$ cat config.mk
export PLATFORM = ihp-sg13g2
export DESIGN_NAME = idli_sqi_ctrl_m
export DESIGN_NICKNAME = d
export VERILOG_FILES = /design/src/rtl/idli_pkg.sv /design/src/rtl/idli_sqi_ctrl_m.sv
export SDC_FILE = /design/constraint.sdc
export NUM_CORES = 1
export LEC_CHECK = 0
export BUFFER_PORTS_ARGS = -buffer_cell sg13g2_buf_2
export CORE_MARGIN = 17
export CORE_UTILIZATION = 40
export DETAILED_ROUTE_END_ITERATION = 8
export PLACE_DENSITY = 0.65
export SYNTH_ARGS = -nofsm -noshare
export SYNTH_HDL_FRONTEND = slang
export SYNTH_SLANG_ARGS = --single-unit
$ cat constraint.sdc
create_clock -name i_sqi_gck -period 1.21 [get_ports i_sqi_gck]
set_input_delay 0.242 -clock i_sqi_gck [delete_from_list [all_inputs] [get_ports i_sqi_gck]]
set_output_delay 0.242 -clock i_sqi_gck [all_outputs]
set_load 0.01 [all_outputs]
$ cat src/rtl/idli_pkg.sv
// Shared SQI types, sequencing constants and the address-nibble selector
// used by the SQI fetch controller.
package idli_pkg;

    typedef logic [3:0] sqi_data_t;

    typedef enum logic [2:0] {
        IDLE  = 3'd0,
        CMD   = 3'd1,
        ADDR  = 3'd2,
        DUMMY = 3'd3,
        DATA  = 3'd4
    } sqi_state_t;

    localparam int SQI_ADDR_NIBBLES = 6;
    localparam int SQI_CMD_NIBBLES  = 2;

    // SRAM byte address of a 16b word is {7'b0, word, 1'b0}; nibble 0 is bits [23:20].
    function automatic sqi_data_t sqi_addr_nibble(input logic [15:0] word_addr,
                                                  input logic [2:0]  idx);
        logic [23:0] byte_addr;
        byte_addr = {7'b0000000, word_addr, 1'b0};
        case (idx)
            3'd0:    return byte_addr[23:20];
            3'd1:    return byte_addr[19:16];
            3'd2:    return byte_addr[15:12];
            3'd3:    return byte_addr[11:8];
            3'd4:    return byte_addr[7:4];
            3'd5:    return byte_addr[3:0];
            default: return 4'h0;
        endcase
    endfunction

endpackage

$ cat src/rtl/idli_sqi_ctrl_m.sv
// SQI SRAM read-stream controller: command/address/dummy sequencing and a
// one-nibble output register with valid/accept flow control.
// Optional word-address tracking on o_sqi_pc is enabled by IDLI_SQI_PC_TRACK_EN.
module idli_sqi_ctrl_m
    import idli_pkg::*;
#(
    parameter logic [7:0] CMD_READ     = 8'h03,
    parameter int         DUMMY_CYCLES = 2
) (
    input  logic        i_sqi_gck,
    input  logic        i_sqi_rst_n,
    input  logic        i_sqi_redir,
    input  logic [15:0] i_sqi_redir_addr,
    output sqi_data_t   o_sqi_data,
    output logic        o_sqi_data_vld,
    input  logic        i_sqi_data_acp,
    output logic [15:0] o_sqi_pc,
    output logic        o_sqi_cs_n,
    output logic        o_sqi_sck_en,
    output logic [3:0]  o_sqi_sio,
    output logic        o_sqi_sio_oe,
    input  logic [3:0]  i_sqi_sio
);

    localparam logic [2:0] CMD_LAST   = 3'(SQI_CMD_NIBBLES - 1);
    localparam logic [2:0] ADDR_LAST  = 3'(SQI_ADDR_NIBBLES - 1);
    localparam logic [2:0] DUMMY_LAST = 3'(DUMMY_CYCLES - 1);

    sqi_state_t  state_r;
    logic [2:0]  cnt_r;
    logic [15:0] fetch_addr_r;
    logic        cs_n_r;
    logic        sio_oe_r;
    logic [3:0]  sio_r;
    sqi_data_t   data_r;
    logic        vld_r;
    logic        sck_en_s;

    // SCK must stop in the same cycle a held nibble is refused, otherwise the
    // SRAM would shift out a nibble with nowhere to land.
    assign sck_en_s = (state_r == CMD) || (state_r == ADDR) || (state_r == DUMMY) ||
                      ((state_r == DATA) && (!vld_r || i_sqi_data_acp));

    // Sequencer FSM with registered pad and stream outputs; redirect overrides all states.
    always_ff @(posedge i_sqi_gck or negedge i_sqi_rst_n) begin
        if (!i_sqi_rst_n) begin
            state_r      <= IDLE;
            cnt_r        <= 3'd0;
            fetch_addr_r <= 16'h0000;
            cs_n_r       <= 1'b1;
            sio_oe_r     <= 1'b0;
            sio_r        <= 4'h0;
            data_r       <= 4'h0;
            vld_r        <= 1'b0;
        end else if (i_sqi_redir) begin
            state_r      <= IDLE;
            cnt_r        <= 3'd0;
            fetch_addr_r <= i_sqi_redir_addr;
            cs_n_r       <= 1'b1;
            sio_oe_r     <= 1'b0;
            sio_r        <= 4'h0;
            vld_r        <= 1'b0;
        end else begin
            case (state_r)
                IDLE: begin
                    state_r  <= CMD;
                    cnt_r    <= 3'd0;
                    cs_n_r   <= 1'b0;
                    sio_oe_r <= 1'b1;
                    sio_r    <= CMD_READ[7:4];
                end
                CMD: begin
                    if (cnt_r == CMD_LAST) begin
                        state_r <= ADDR;
                        cnt_r   <= 3'd0;
                        sio_r   <= sqi_addr_nibble(fetch_addr_r, 3'd0);
                    end else begin
                        cnt_r <= cnt_r + 3'd1;
                        sio_r <= CMD_READ[3:0];
                    end
                end
                ADDR: begin
                    if (cnt_r == ADDR_LAST) begin
                        state_r  <= DUMMY;
                        cnt_r    <= 3'd0;
                        sio_oe_r <= 1'b0;
                        sio_r    <= 4'h0;
                    end else begin
                        cnt_r <= cnt_r + 3'd1;
                        sio_r <= sqi_addr_nibble(fetch_addr_r, cnt_r + 3'd1);
                    end
                end
                DUMMY: begin
                    if (cnt_r == DUMMY_LAST) begin
                        state_r <= DATA;
                        cnt_r   <= 3'd0;
                    end else begin
                        cnt_r <= cnt_r + 3'd1;
                    end
                end
                DATA: begin
                    // Every clocked SCK period in DATA delivers exactly one nibble.
                    if (sck_en_s) begin
                        data_r <= i_sqi_sio;
                        vld_r  <= 1'b1;
                    end else begin
                        vld_r  <= vld_r;
                    end
                end
                default: begin
                    state_r <= IDLE;
                    cnt_r   <= 3'd0;
                    cs_n_r  <= 1'b1;
                end
            endcase
        end
    end

`ifdef IDLI_SQI_PC_TRACK_EN
    logic [15:0] pc_r;
    logic [1:0]  sub_r;

    // Word counter: advances after the fourth accepted nibble of each word.
    always_ff @(posedge i_sqi_gck or negedge i_sqi_rst_n) begin
        if (!i_sqi_rst_n) begin
            pc_r  <= 16'h0000;
            sub_r <= 2'd0;
        end else if (i_sqi_redir) begin
            pc_r  <= i_sqi_redir_addr;
            sub_r <= 2'd0;
        end else if (vld_r && i_sqi_data_acp) begin
            sub_r <= sub_r + 2'd1;
            if (sub_r == 2'd3) begin
                pc_r <= pc_r + 16'd1;
            end else begin
                pc_r <= pc_r;
            end
        end else begin
            pc_r  <= pc_r;
            sub_r <= sub_r;
        end
    end

    assign o_sqi_pc = pc_r;
`else
    assign o_sqi_pc = 16'h0000;
`endif

    assign o_sqi_data     = data_r;
    assign o_sqi_data_vld = vld_r;
    assign o_sqi_cs_n     = cs_n_r;
    assign o_sqi_sck_en   = sck_en_s;
    assign o_sqi_sio      = sio_r;
    assign o_sqi_sio_oe   = sio_oe_r;

endmodule

== Word level (Yosys, flattened, before mapping) ==
Index checks and enable logic that the tools add are counted.

* Word-level logic and storage cells: 65
* Output and inout port bits: 28
* Register bits after elaboration: 33
* Input bits: 24

* Reductions and logical operators: 17
* Bitwise operators: 1
* $add $sub $neg: 1
* Equal/unequal tests: 16
* Multiplexer cells: 22

{| class="wikitable"
|+ Operators with widths
! kind !! count
|-
| two-way mux 3 bit || 7
|-
| one-hot mux 4 bit (5 select lines) || 1
|-
| one-hot mux 3 bit (5 select lines) || 1
|-
| equality test 3 x 2 -> 1 bit (second input constant) || 4
|-
| equality test 3 bit (second input constant) || 4
|-
| one-hot mux 4 bit (3 select lines) || 1
|-
| equality test 3 x 1 -> 1 bit (second input constant) || 3
|-
| inequality test 3 x 2 -> 1 bit (second input constant) || 3
|-
| one-hot mux 3 bit (3 select lines) || 1
|-
| two-way mux 4 bit || 2
|-
| two-way mux 1 bit || 6
|-
| logical OR 1 bit || 4
|-
| one-hot mux 1 bit (2 select lines) || 2
|-
| AND reduction 2 bit || 2
|-
| AND reduction 4 bit || 1
|-
| nonzero test 2 bit || 2
|-
| nonzero test 4 bit || 1
|-
| OR reduction 4 bit || 1
|-
| adder 3 x 1 -> 3 bit (second input constant) || 1
|-
| zero test 3 bit || 1
|-
| AND reduction 3 bit || 1
|-
| nonzero test 3 bit || 1
|-
| two-way mux 2 bit || 1
|-
| inequality test 2 x 1 -> 1 bit (second input constant) || 1
|-
| other kinds (5) || 5
|}

== Depth between registers and ports, before layout ==
Gate-level depths: netlist (run 1).

* Depth in word-level cells: 7
* Depth in mapped cells: 6
* Gate-level depth less buffers: 4

== Worst setup path before layout (run 1) ==
Ideal clock, no wire load.

* Path type: register -> register
* Start: register state_r[1]
* End: register data_r[0] (netlist: o_sqi_data[0])
* Data arrival time: 0.779 ns
* Library setup time: 0.118 ns
* Data required time: 1.092 ns
* Stages on the path, launching flop included: 7
* Buffers on the path: 2
* Clock period less this slack: 0.897 ns
* Slack: 0.313 ns
* Cells stage by stage: dfrbpq_1 buf_8 nor2_2 nand2_2 or3_1 buf_4 mux2_1

* Word-level cells in the longest chain between the ends: 5
* Elaborated cells between the ends (all ways): 9
* Those cells by class: eq/ne (4); reduce/logical (5)

{| class="wikitable"
|+ Ends and longest elaborated chain
! item !! RTL line !! RTL
|-
| start: declaration || idli_sqi_ctrl_m.sv:29 || <nowiki>sqi_state_t state_r;</nowiki>
|-
| start signal: assignment || idli_sqi_ctrl_m.sv:47 || <nowiki>state_r <= IDLE;</nowiki>
|-
| start signal: assignment || idli_sqi_ctrl_m.sv:56 || <nowiki>state_r <= IDLE;</nowiki>
|-
| start signal: assignment || idli_sqi_ctrl_m.sv:66 || <nowiki>state_r <= CMD;</nowiki>
|-
| equality test 3 x 1 -> 1 bit / equality test 3 x 2 -> 1 bit (equally long branches) || idli_sqi_ctrl_m.sv:41 || <nowiki>assign sck_en_s = (state_r == CMD) || (state_r == ADDR) || (state_r == DUMMY) ||</nowiki>
|-
| logical OR 1 bit (3 in series) || idli_sqi_ctrl_m.sv:41 ||
|-
| AND reduction 3 bit (no line) * || -- ||
|-
| end signal: assignment || idli_sqi_ctrl_m.sv:104 || <nowiki>data_r <= i_sqi_sio;</nowiki>
|-
| end: declaration || idli_sqi_ctrl_m.sv:35 || <nowiki>sqi_data_t data_r;</nowiki>
|}

Every way passes the cells marked *; elsewhere a longest branch is shown, timed or not.
A chain may end at the register's enable or synchronous reset.

== Worst setup path after layout (run 1) ==
* Start: register state_r[0]
* End: output o_sqi_sck_en

* Word-level cells in the longest chain between the ends: 4
* Elaborated cells between the ends (all ways): 8
* Those cells by class: eq/ne (4); reduce/logical (4)

{| class="wikitable"
|+ Ends and longest elaborated chain
! item !! RTL line !! RTL
|-
| equality test 3 x 1 -> 1 bit / equality test 3 x 2 -> 1 bit (equally long branches) || idli_sqi_ctrl_m.sv:41 ||
|-
| logical OR 1 bit (2 in series) || idli_sqi_ctrl_m.sv:41 ||
|-
| logical OR 1 bit * || idli_sqi_ctrl_m.sv:41 ||
|-
| end: declaration || idli_sqi_ctrl_m.sv:19 || <nowiki>output logic o_sqi_sck_en,</nowiki>
|}

Marked as above.

==> metrics.txt, run 1 <==
mean post-synth cell area=18.9 um2; ys flop type=dfrbpq_1; Crit Path Max Fanout=8; ant diodes=0; post-synthesis instance area=2990 um2; RSZ-0062 raised after global routing=false; final instance area=3510 um2; maximum vdd drop=around 0.0035 V; vias in the first global route=1352; Critical R2R Launch=cnt_r[2]$_DFFE_PN0P_; Buf/Inv on CP=1; endpoints failing hold=0; fin. max-slew vios=0; synth top area cells=dfrbpq_1 (54%), mux2_1 (13%), buf_1 (5.3%); Worst Setup Path Type=register to primary output; pins over their fanout limit=0; RePlAce Congestion=0.586; flop2flop setup slack=roughly 0.18 ns; area share of the largest cell type after synthesis=~54%; Cell Chain, Critical Path=nor2_2, nand2_2, o21ai_1, buf_2; clk buf depth=2; Post-Route Skew=0.00283 ns; Crit. End Element=primary output; post-DP HPWL=4.35 mm; post-synthesis xor/xnor area fraction=0.485%; reg-to-reg endpoint=state_r[1]$_DFFE_PN0P_; biggest area consumer among synthesized cells=dfrbpq_1; post-synthesis compound-gate area fraction=8.73%; Post-Route WL=roughly 5.4 mm; initial antenna violation count=0; Crit-path slowest cell=dfrbpq_2; synth warn=1; first-pass GRT wire length=8.53 mm; largest delay contributor family on the critical path=flip-flops; pwr dens=just under 700 nW/um2; critical path data arrival time=0.86 ns; PortBufs=35; gr ovfl total=0; wire per inst=around 25 um; Post-DP Area=around 3300 um2; relative slew slack=90.6%; cts hold-fix bufs=0; clock-pin slew on the worst setup and hold paths=0.04 ns; CP Launch Type=register; fin util=49.2%; Fin Setup TNS=0 ns; hold path cells=2; crit-path max cell delay=0.23 ns; tap cells=0; # H-tree levels=3; IO Pins=52; worst hold path startpoint=i_sqi_redir; simple logic cell fraction of the synthesized area=13.8%; Clock Sink Count=33; die width=120 um; Synth Instances=158; via-per-instance ratio=5.61; Root Buffer=buf_4; # rows=22; largest net degree at the start of global routing=9; Synth cell types=31; initial DRC count=60; endpoints failing setup=0; DR pass1 iterations=4; routed via count=1217; Area growth syn-to-layout=17.5%; fin crit period=1.10 ns; Slew @ Worst Pin=0.235 ns; post-synthesis mux area share=14.6%; Die Ht=120 um; Fmax=909 MHz; sequential fraction of the synthesis area=a little over half; Clock Latency Late Sink=0.22 ns; CTS tree=built; Post-layout nets=236; most common cell in the netlist=dfrbpq_1; top post-synthesis cells by count=dfrbpq_1 (33), buf_1 (22), mux2_1 (22); WP data required=0.97 ns; DRT antenna net count=0; die area=about 15000 um2; Total Routing Usage GR=~5.5%; Starting Density=41.9%; Core Footprint=7150 um2; outcome=finished, final reports clean; max_cap viols=0; Yosys reg bits=33; share of layout cells above drive strength 1=about 23%; CTS buffer count=9; hold slack final=0.196 ns; DRC violation count after routing=0; min-delay worst type=input pin to register; Hold Path End=o_sqi_data_vld$_DFFE_PN0P_; cell leakage power=243 nW; main combinational cell family by area after synthesis=multiplexers; Reg2Reg Depth=4; fin crit share=90.9%
-- metrics by stage --
step / setup WS [ns] / cells / power [mW]
floorplan: 0.313 / 173 / 1.74
global placement: 0.193 / 199 / 1.82
detailed placement: 0.169 / 199 / 1.82
CTS: 0.0335 / 217 / 2.38
global route: 0.00240 / 217 / 2.47
finish: 0.110 / 217 / 2.36
-- placed cells by master, fill, tap and decap left out, drive strengths merged, types with 2 or more instances in the layout --
cell    count
a22oi       2
inv        12
a21oi      10
or2         2
or3         2
nand2       5
buf        63
nand3b      4
dfrbpq     33
nand3       3
nor4        2
nor2        7
mux2       22
a221oi      2
nand2b      2
nand4       2
a21o        3
nor3        4
nor2b       6
tielo      16
and2        3
o21ai       9
-- cells by family (layout without fill, tap and decap cells) --
group                  count (synthesis)  count (layout)
AO/OA/AOI/OAI                         26              26
XOR/XNOR                               1               1
buffers and inverters                 31              75
flip-flops                            33              33
multiplexers                          23              23
other                                  1              16
AND/OR/NAND/NOR                       43              43
-- timing repair --
action | in CTS | in global routing
gates resized for setup | 0 | 2
pin swaps | 1 | 1
gates cloned | 0 | 0
setup buffers | 2 | 0
setup endpoints to repair | 1 | 1
-- flip-flops by register name, summed over array words and instances (netlist names) --
register	count
o_sqi_cs_n	1
o_sqi_data_vld	1
o_sqi_sio	4
o_sqi_data	4
cnt_r	3
o_sqi_sio_oe	1
state_r	3
fetch_addr_r	16
-- layout make-up --
class | count | area [um2]
fill | 423 | 3630
sequential | 33 | 1620
multi-input combinational | 93 | 1120
timing repair buffer | 54 | 457
clock buffer | 9 | 131
tie | 16 | 116
clock inverter | 7 | 38.1
inverter | 5 | 27.2
-- power by group --
| part | switching [mW] | internal [mW] |
|---|---|---|
| sequential | 0.0372 | 1.56 |
| combinational | 0.103 | 0.113 |
| clock | 0.261 | 0.289 |
-- worst max-delay path by stage --
stage | from | to | slack [ns] | depth (start not counted)
5_1_grt | state_r[0]$_DFFE_PN0P_ | o_sqi_sck_en | 0.002 | 4
6_report | state_r[0]$_DFFE_PN0P_ | o_sqi_sck_en | 0.11 | 4
4_1_cts | state_r[1]$_DFFE_PN0P_ | o_sqi_sck_en | 0.03 | 4
3_5_place_dp | i_sqi_redir | fetch_addr_r[9]$_DFFE_PN0P_ | 0.17 | 4
2_1_floorplan | state_r[1]$_DFFE_PN0P_ | o_sqi_data[0]$_DFFE_PN0P_ | 0.31 | 6
3_3_place_gp | i_sqi_redir | fetch_addr_r[13]$_DFFE_PN0P_ | 0.19 | 4
-- layer usage --
metal	vias to the layer above	track usage (%)	routed length [um]
Metal1	661	-	-
Metal2	537	13.3	2890
Metal3	19	9.10	2440
Metal4	0	0.164	103
Metal5	-	0	0
Note: power is estimated with default switching activity, not from simulation.
==> run 2, diff against run 1 <==
Settings changed: PLACE_DENSITY 0.65 to 0.68.
Clock period 1.21 ns to 1 ns, I/O delays scaled along.
==> metrics.txt, run 2 (synthesis results as in run 1) <==
outcome=finished, final reports clean; DRT Metal2 WL=2.76 mm (-4.5%); pins over their fanout limit=0 (unchanged); post-DP HPWL=4.15 mm (-4.6%); most frequent cells in the layout=buf_2 (41), dfrbpq_1 (31), mux2_1 (22), buf_1 (22), tielo (16); PortBufs=35 (unchanged); crit-path max cell delay=0.19 ns (-0.04 ns); RSZ-0062 raised after global routing=true; gr ovfl total=0 (unchanged); Total Routing Usage GR=5.49% (-0.029 points); Seq pwr share=66.8% (-0.8 points); initial antenna violation count=0 (unchanged); Area growth syn-to-layout=21.6%; combinational share of power=10.0% (+0.9 points); CP Launch Type=register; pre-CTS WS=0.0890 ns (-0.0802 ns); Clk pwr share=23.2% (about the same); CTS tree=built; maximum vdd drop=0.00308 V (-12%); RePlAce Congestion=0.540 (-7.8%); hold slack final=0.159 ns (-0.0369 ns); Crit-path slowest cell=dfrbpq_2; Starting Density=41.9% (unchanged); wire per inst=23.9 um (-4.5%); wire length on Metal4=88 um (-15%); WP data required=0.80 ns (-0.17 ns); Cell Chain, Critical Path=nor2_2, nand2_2, o21ai_1, buf_2; cts hold-fix bufs=0 (unchanged); Post-layout nets=246 (+4.2%); pwr dens=792 nW/um2 (+18%); endpoints failing hold=0 (unchanged); largest reg by FF count=fetch_addr_r; die area=14500 um2 (unchanged); fin crit period=0.994 ns; fin. max-slew vios=0 (unchanged); first-pass GRT wire length=8.48 mm (-0.60%); clk buf depth=2 (unchanged); Crit Path Max Fanout=3 (-5); Crit. End Element=primary output; routed wl Metal3=2.58 mm (+5.8%); max_cap viols=0 (unchanged); DR pass1 iterations=4 (unchanged); Die Ht=120 um (unchanged); ant diodes=0 (unchanged); Internal=2.39 mW (+22%); Largest register FFs=16 (unchanged); endpoints failing setup=0 (unchanged); die width=120 um (unchanged); DRC violation count after routing=0 (unchanged); fin crit share=99.4%; Sw Ratio=17.1% (+0.16 points); # H-tree levels=3 (unchanged); relative slew slack=90.3% (-0.28 points); largest net degree at the start of global routing=9 (unchanged); NetSw=494 uW (+23%); min-delay worst type=input pin to register; critical path data arrival time=0.79 ns (-0.07 ns); most common cell after layout, fill and taps aside=buf_2; vias in the first global route=1386 (+2.5%); Total Power=2.88 mW (+22%); IO Pins=52 (unchanged); share of layout cells above drive strength 1=26.4% (+3.4 points); Clock Sink Count=33 (unchanged); Fmax=1010 MHz; CTS buffer count=9 (unchanged); fin util=50.9% (+1.8 points); Worst Setup Path Type=register to primary output; routed via count=1263 (+3.8%); Core Footprint=7150 um2 (unchanged); Clock Latency Late Sink=0.23 ns (about the same); Root Buffer=buf_4; DRT antenna net count=0 (unchanged); Post-Route Skew=0.00400 ns (+0.00117 ns); clock-pin slew on the worst setup and hold paths=0.04 ns (about the same); via-per-instance ratio=5.56 (-0.79%); initial DRC count=51 (-15%); final setup margin=0.00630 ns (-0.103 ns); Post-Route WL=5.43 mm (about the same); cell leakage power=236 nW (-3.1%); Slew @ Worst Pin=0.242 ns (+0.00713 ns); tap cells=0 (unchanged); # rows=22 (unchanged)
==> run 2: path summary, 6_finish.rpt <==
| check | startpoint | end | slack [ns] | depth (start not counted) |
|---|---|---|---|---|
| setup / recovery | state_r[0]$_DFFE_PN0P_ | o_sqi_sck_en | 0.006 | 4 |
| hold / removal | i_sqi_redir_addr[9] | fetch_addr_r[9]$_DFFE_PN0P_ | 0.16 | 2 |
| setup reg to reg | state_r[0]$_DFFE_PN0P_ | o_sqi_data[1]$_DFFE_PN0P_ | 0.04 | 6 |
| hold reg to reg | o_sqi_sio[3]$_DFFE_PN0P_ | o_sqi_sio[3]$_DFFE_PN0P_ | 0.31 | 1 |
| max in group asynchronous | i_sqi_rst_n | fetch_addr_r[10]$_DFFE_PN0P_ | 0.48 | 2 |
| min in group asynchronous | i_sqi_rst_n | state_r[1]$_DFFE_PN0P_ | 0.20 | 1 |
==> run 2: metal layers <==
| layer | GRT usage, % | share of wire, % | vias to the layer above |
|---|---|---|---|
| Metal1 | - | - | 675 |
| Metal2 | 12.6 | 51 | 567 |
| Metal3 | 9.48 | 48 | 21 |
| Metal4 | 0.263 | 1.6 | 0 |
| Metal5 | 0 | 0 | - |
==> run 2: power groups by stage <==
stage	clock, mW	combinational, mW	sequential, mW
after floorplan	0	0.171	1.94
after global placement	0	0.273	1.94
after detailed placement	0	0.274	1.94
after CTS	0.685	0.279	1.93
after global routing	0.747	0.318	1.93
final	0.668	0.290	1.92
==> run 2: repair_timing <==
item / in CTS / in global routing
setup endpoints to repair: 1 / 8
setup buffers: 2 / 3
pin swaps: 1 / 3
resized for setup: 2 / 5
==> run 2: layout make-up <==
cell class / count / area, um2
fill: 415 / 3510
multi-input combinational: 93 / 1150
timing repair buffer: 64 / 555
clock inverter: 7 / 38.1
tie: 16 / 116
sequential: 33 / 1620
inverter: 5 / 27.2
clock buffer: 9 / 131
==> run 2: metrics by stage <==
step,setup TNS [ns],instances,area [um2]
finish,0,227,3640
detailed placement,0,206,3400
global route,-0.185,227,3640
floorplan,0,173,3100
CTS,0,224,3590
global placement,0,206,3400
==> run 2: critical path, delay by kind of cell (launching register included) <==
kind / cells / cell delay, ns
and+or+nand+nor: 2 / 0.16
DFF: 1 / 0.19
AOI/OAI and AO/OA: 1 / 0.11
buffers and inverters: 1 / 0.11
==> run 3, diff against run 2 <==
Settings changed: SETUP_SLACK_MARGIN from default to 0.3.
==> metrics.txt, run 3 (synthesis results as in run 1) <==
Sw Ratio=17.6% (+0.50 points); wire length on Metal4=58 um (-34%); number of fill cells in the layout=401 (-3.4%); max_cap viols=0 (unchanged); most frequent cells in the layout=buf_2 (39), buf_1 (29), dfrbpq_1 (23), mux2_1 (22), tielo (16); Multi-input gate area=1190 um2 (+3.3%); FF/Latch Area=1630 um2 (+0.90%); initial DRC count=58 (+14%); Post-layout nets=261 (+6.1%); critical path data arrival time=0.77 ns (-0.02 ns); # rows=22 (unchanged); gr ovfl total=0 (unchanged); ant diodes=0 (unchanged); clk buf depth=2 (unchanged); most common cell after layout, fill and taps aside=buf_2; fin crit share=96.9% (-2.5 points); fin crit period=0.969 ns (-0.0251 ns); post-DP HPWL=4.22 mm (+1.7%); first-pass GRT wire length=9.07 mm (+7.0%); worst hold path startpoint=i_sqi_redir_addr[6]; cell leakage power=225 nW (-4.5%); final setup margin=0.0314 ns (+0.0251 ns); CTS buffer count=9 (unchanged); Highest Signal Layer=Metal4; Clk pwr share=23.0% (-0.2 points); final instance area=3950 um2 (+8.6%); die width=120 um (unchanged); Internal=2.44 mW (+2.2%); combinational share of power=11.7% (+1.7 points); Total Power=2.96 mW (+2.8%); routed via count=1307 (+3.5%); largest reg by FF count=fetch_addr_r; initial antenna violation count=0 (unchanged); Post-Route WL=5.73 mm (+5.4%); Seq pwr share=65.2% (-1.6 points); routed wl Metal3=2.63 mm (+1.8%); Area growth syn-to-layout=32.1%; Worst Setup Path Type=register to primary output; cts hold-fix bufs=0 (unchanged); via-per-instance ratio=5.40 (-2.9%); Total Routing Usage GR=5.80% (+0.31 points); relative slew slack=91.6% (+1.2 points); Fmax=1030 MHz (+2.6%); Root Buffer=buf_4; Non-Filler Instances=242 (+6.6%); vias in the first global route=1430 (+3.2%); DRT Metal2 WL=3.04 mm (+10%); pins over their fanout limit=0 (unchanged); Clock Sink Count=33 (unchanged); DRT antenna net count=0 (unchanged); largest net degree at the start of global routing=9 (unchanged); # placed instances=205 (-0.49%); CP Launch Type=register; Post-DP Area=3410 um2 (+0.21%); outcome=finished, final reports clean; pre-CTS WS=0.0605 ns (-0.0285 ns); # H-tree levels=3 (unchanged); IO Pins=52 (unchanged); Reg2Reg Depth=6 (unchanged); min-delay worst type=input pin to register; Hold Path End=fetch_addr_r[6]$_DFFE_PN0P_; clock-pin slew on the worst setup and hold paths=0.04 ns (about the same); share of layout cells above drive strength 1=34.7% (+8.3 points); Crit Path Max Fanout=3 (unchanged); die area=14500 um2 (unchanged); endpoints failing hold=0 (unchanged); Largest register FFs=16 (unchanged); PortBufs=35 (unchanged); DRC violation count after routing=0 (unchanged); reg-to-reg endpoint=o_sqi_data[3]$_DFFE_PN0P_; WP data required=0.80 ns (about the same); DR pass1 iterations=4 (unchanged); RePlAce Congestion=0.576 (+6.7%); tap cells=0 (unchanged); Clock Latency Late Sink=0.22 ns (about the same); endpoints failing setup=0 (unchanged); Crit. End Element=primary output; pwr dens=750 nW/um2 (-5.3%); hold path cells=2 (unchanged); Post-Route Skew=0.00242 ns (-0.00158 ns); Die Ht=120 um (unchanged); fin. max-slew vios=0 (unchanged); maximum vdd drop=0.00727 V (+140%); Fin Setup TNS=0 ns (unchanged); Slew @ Worst Pin=0.212 ns (-0.0307 ns); CTS tree=built; wire per inst=23.7 um (-1.1%); Starting Density=41.9% (unchanged); Critical R2R Launch=state_r[1]$_DFFE_PN0P_; Core Footprint=7150 um2 (unchanged); flop2flop setup slack=0.04 ns (about the same); NetSw=522 uW (+5.8%); RSZ-0062 raised after global routing=true
-- run 3: timing repair --
item	in CTS	in global routing
setup endpoints to repair	31	34
hold endpoints to repair	0	0
pin swaps	8	7
resized for setup	15	24
setup buffers	16	5
-- run 3: metal layers --
metal / vias up / global-route usage (%)
Metal1: 712 / -
Metal2: 577 / 14.4
Metal3: 18 / 9.38
Metal4: 0 / 0
Metal5: - / 0
-- run 3: worst max path at each step --
| stage | to | slack (ns) | start | cells past startpoint |
|---|---|---|---|---|
| 6_report | o_sqi_sck_en | 0.03 | state_r[1]$_DFFE_PN0P_ | 4 |
| 3_3_place_gp | o_sqi_sio[0]$_DFFE_PN0P_ | 0.07 | i_sqi_redir | 6 |
| 3_5_place_dp | o_sqi_sio[2]$_DFFE_PN0P_ | 0.06 | state_r[1]$_DFFE_PN0P_ | 4 |
| 4_1_cts | o_sqi_sck_en | 0.02 | state_r[1]$_DFFE_PN0P_ | 4 |
| 5_1_grt | o_sqi_sck_en | -0.03 | state_r[1]$_DFFE_PN0P_ | 4 |
| 2_1_floorplan | o_sqi_data[0]$_DFFE_PN0P_ | 0.10 | state_r[1]$_DFFE_PN0P_ | 6 |
-- run 3: area by class of cell --
cell class | instances | share of cell area, %
flip-flops and latches | 33 | 41.4
multi-input cells | 93 | 30.1
repair buffers | 79 | 20.6
clock buffers | 9 | 3.31
tie cells | 16 | 2.94
clock inverters | 7 | 0.964
inverters | 5 | 0.689
-- run 3: through the flow --
step | utilization (%) | hold WS [ns]
after floorplan | - | 0.276
after global placement | 47.7 | 0.300
after detailed placement | 47.7 | 0.301
after CTS | 52.7 | 0.157
after global routing | 55.3 | 0.141
final | 55.3 | 0.163
-- run 3: critical path: stages (launching register included) --
cell	delay [ns]
dfrbpq_2	0.20
nor2_2	0.08
nand2_2	0.06
o21ai_1	0.10
buf_2	0.11
-- run 3: power by group through the flow --
| stage | clock, mW | sequential [mW] | combinational (mW) |
|---|---|---|---|
| floorplan | 0 | 1.94 | 0.186 |
| global placement | 0 | 1.95 | 0.265 |
| detailed placement | 0 | 1.95 | 0.268 |
| CTS | 0.693 | 1.93 | 0.305 |
| global route | 0.759 | 1.94 | 0.379 |
| finish | 0.683 | 1.93 | 0.347 |
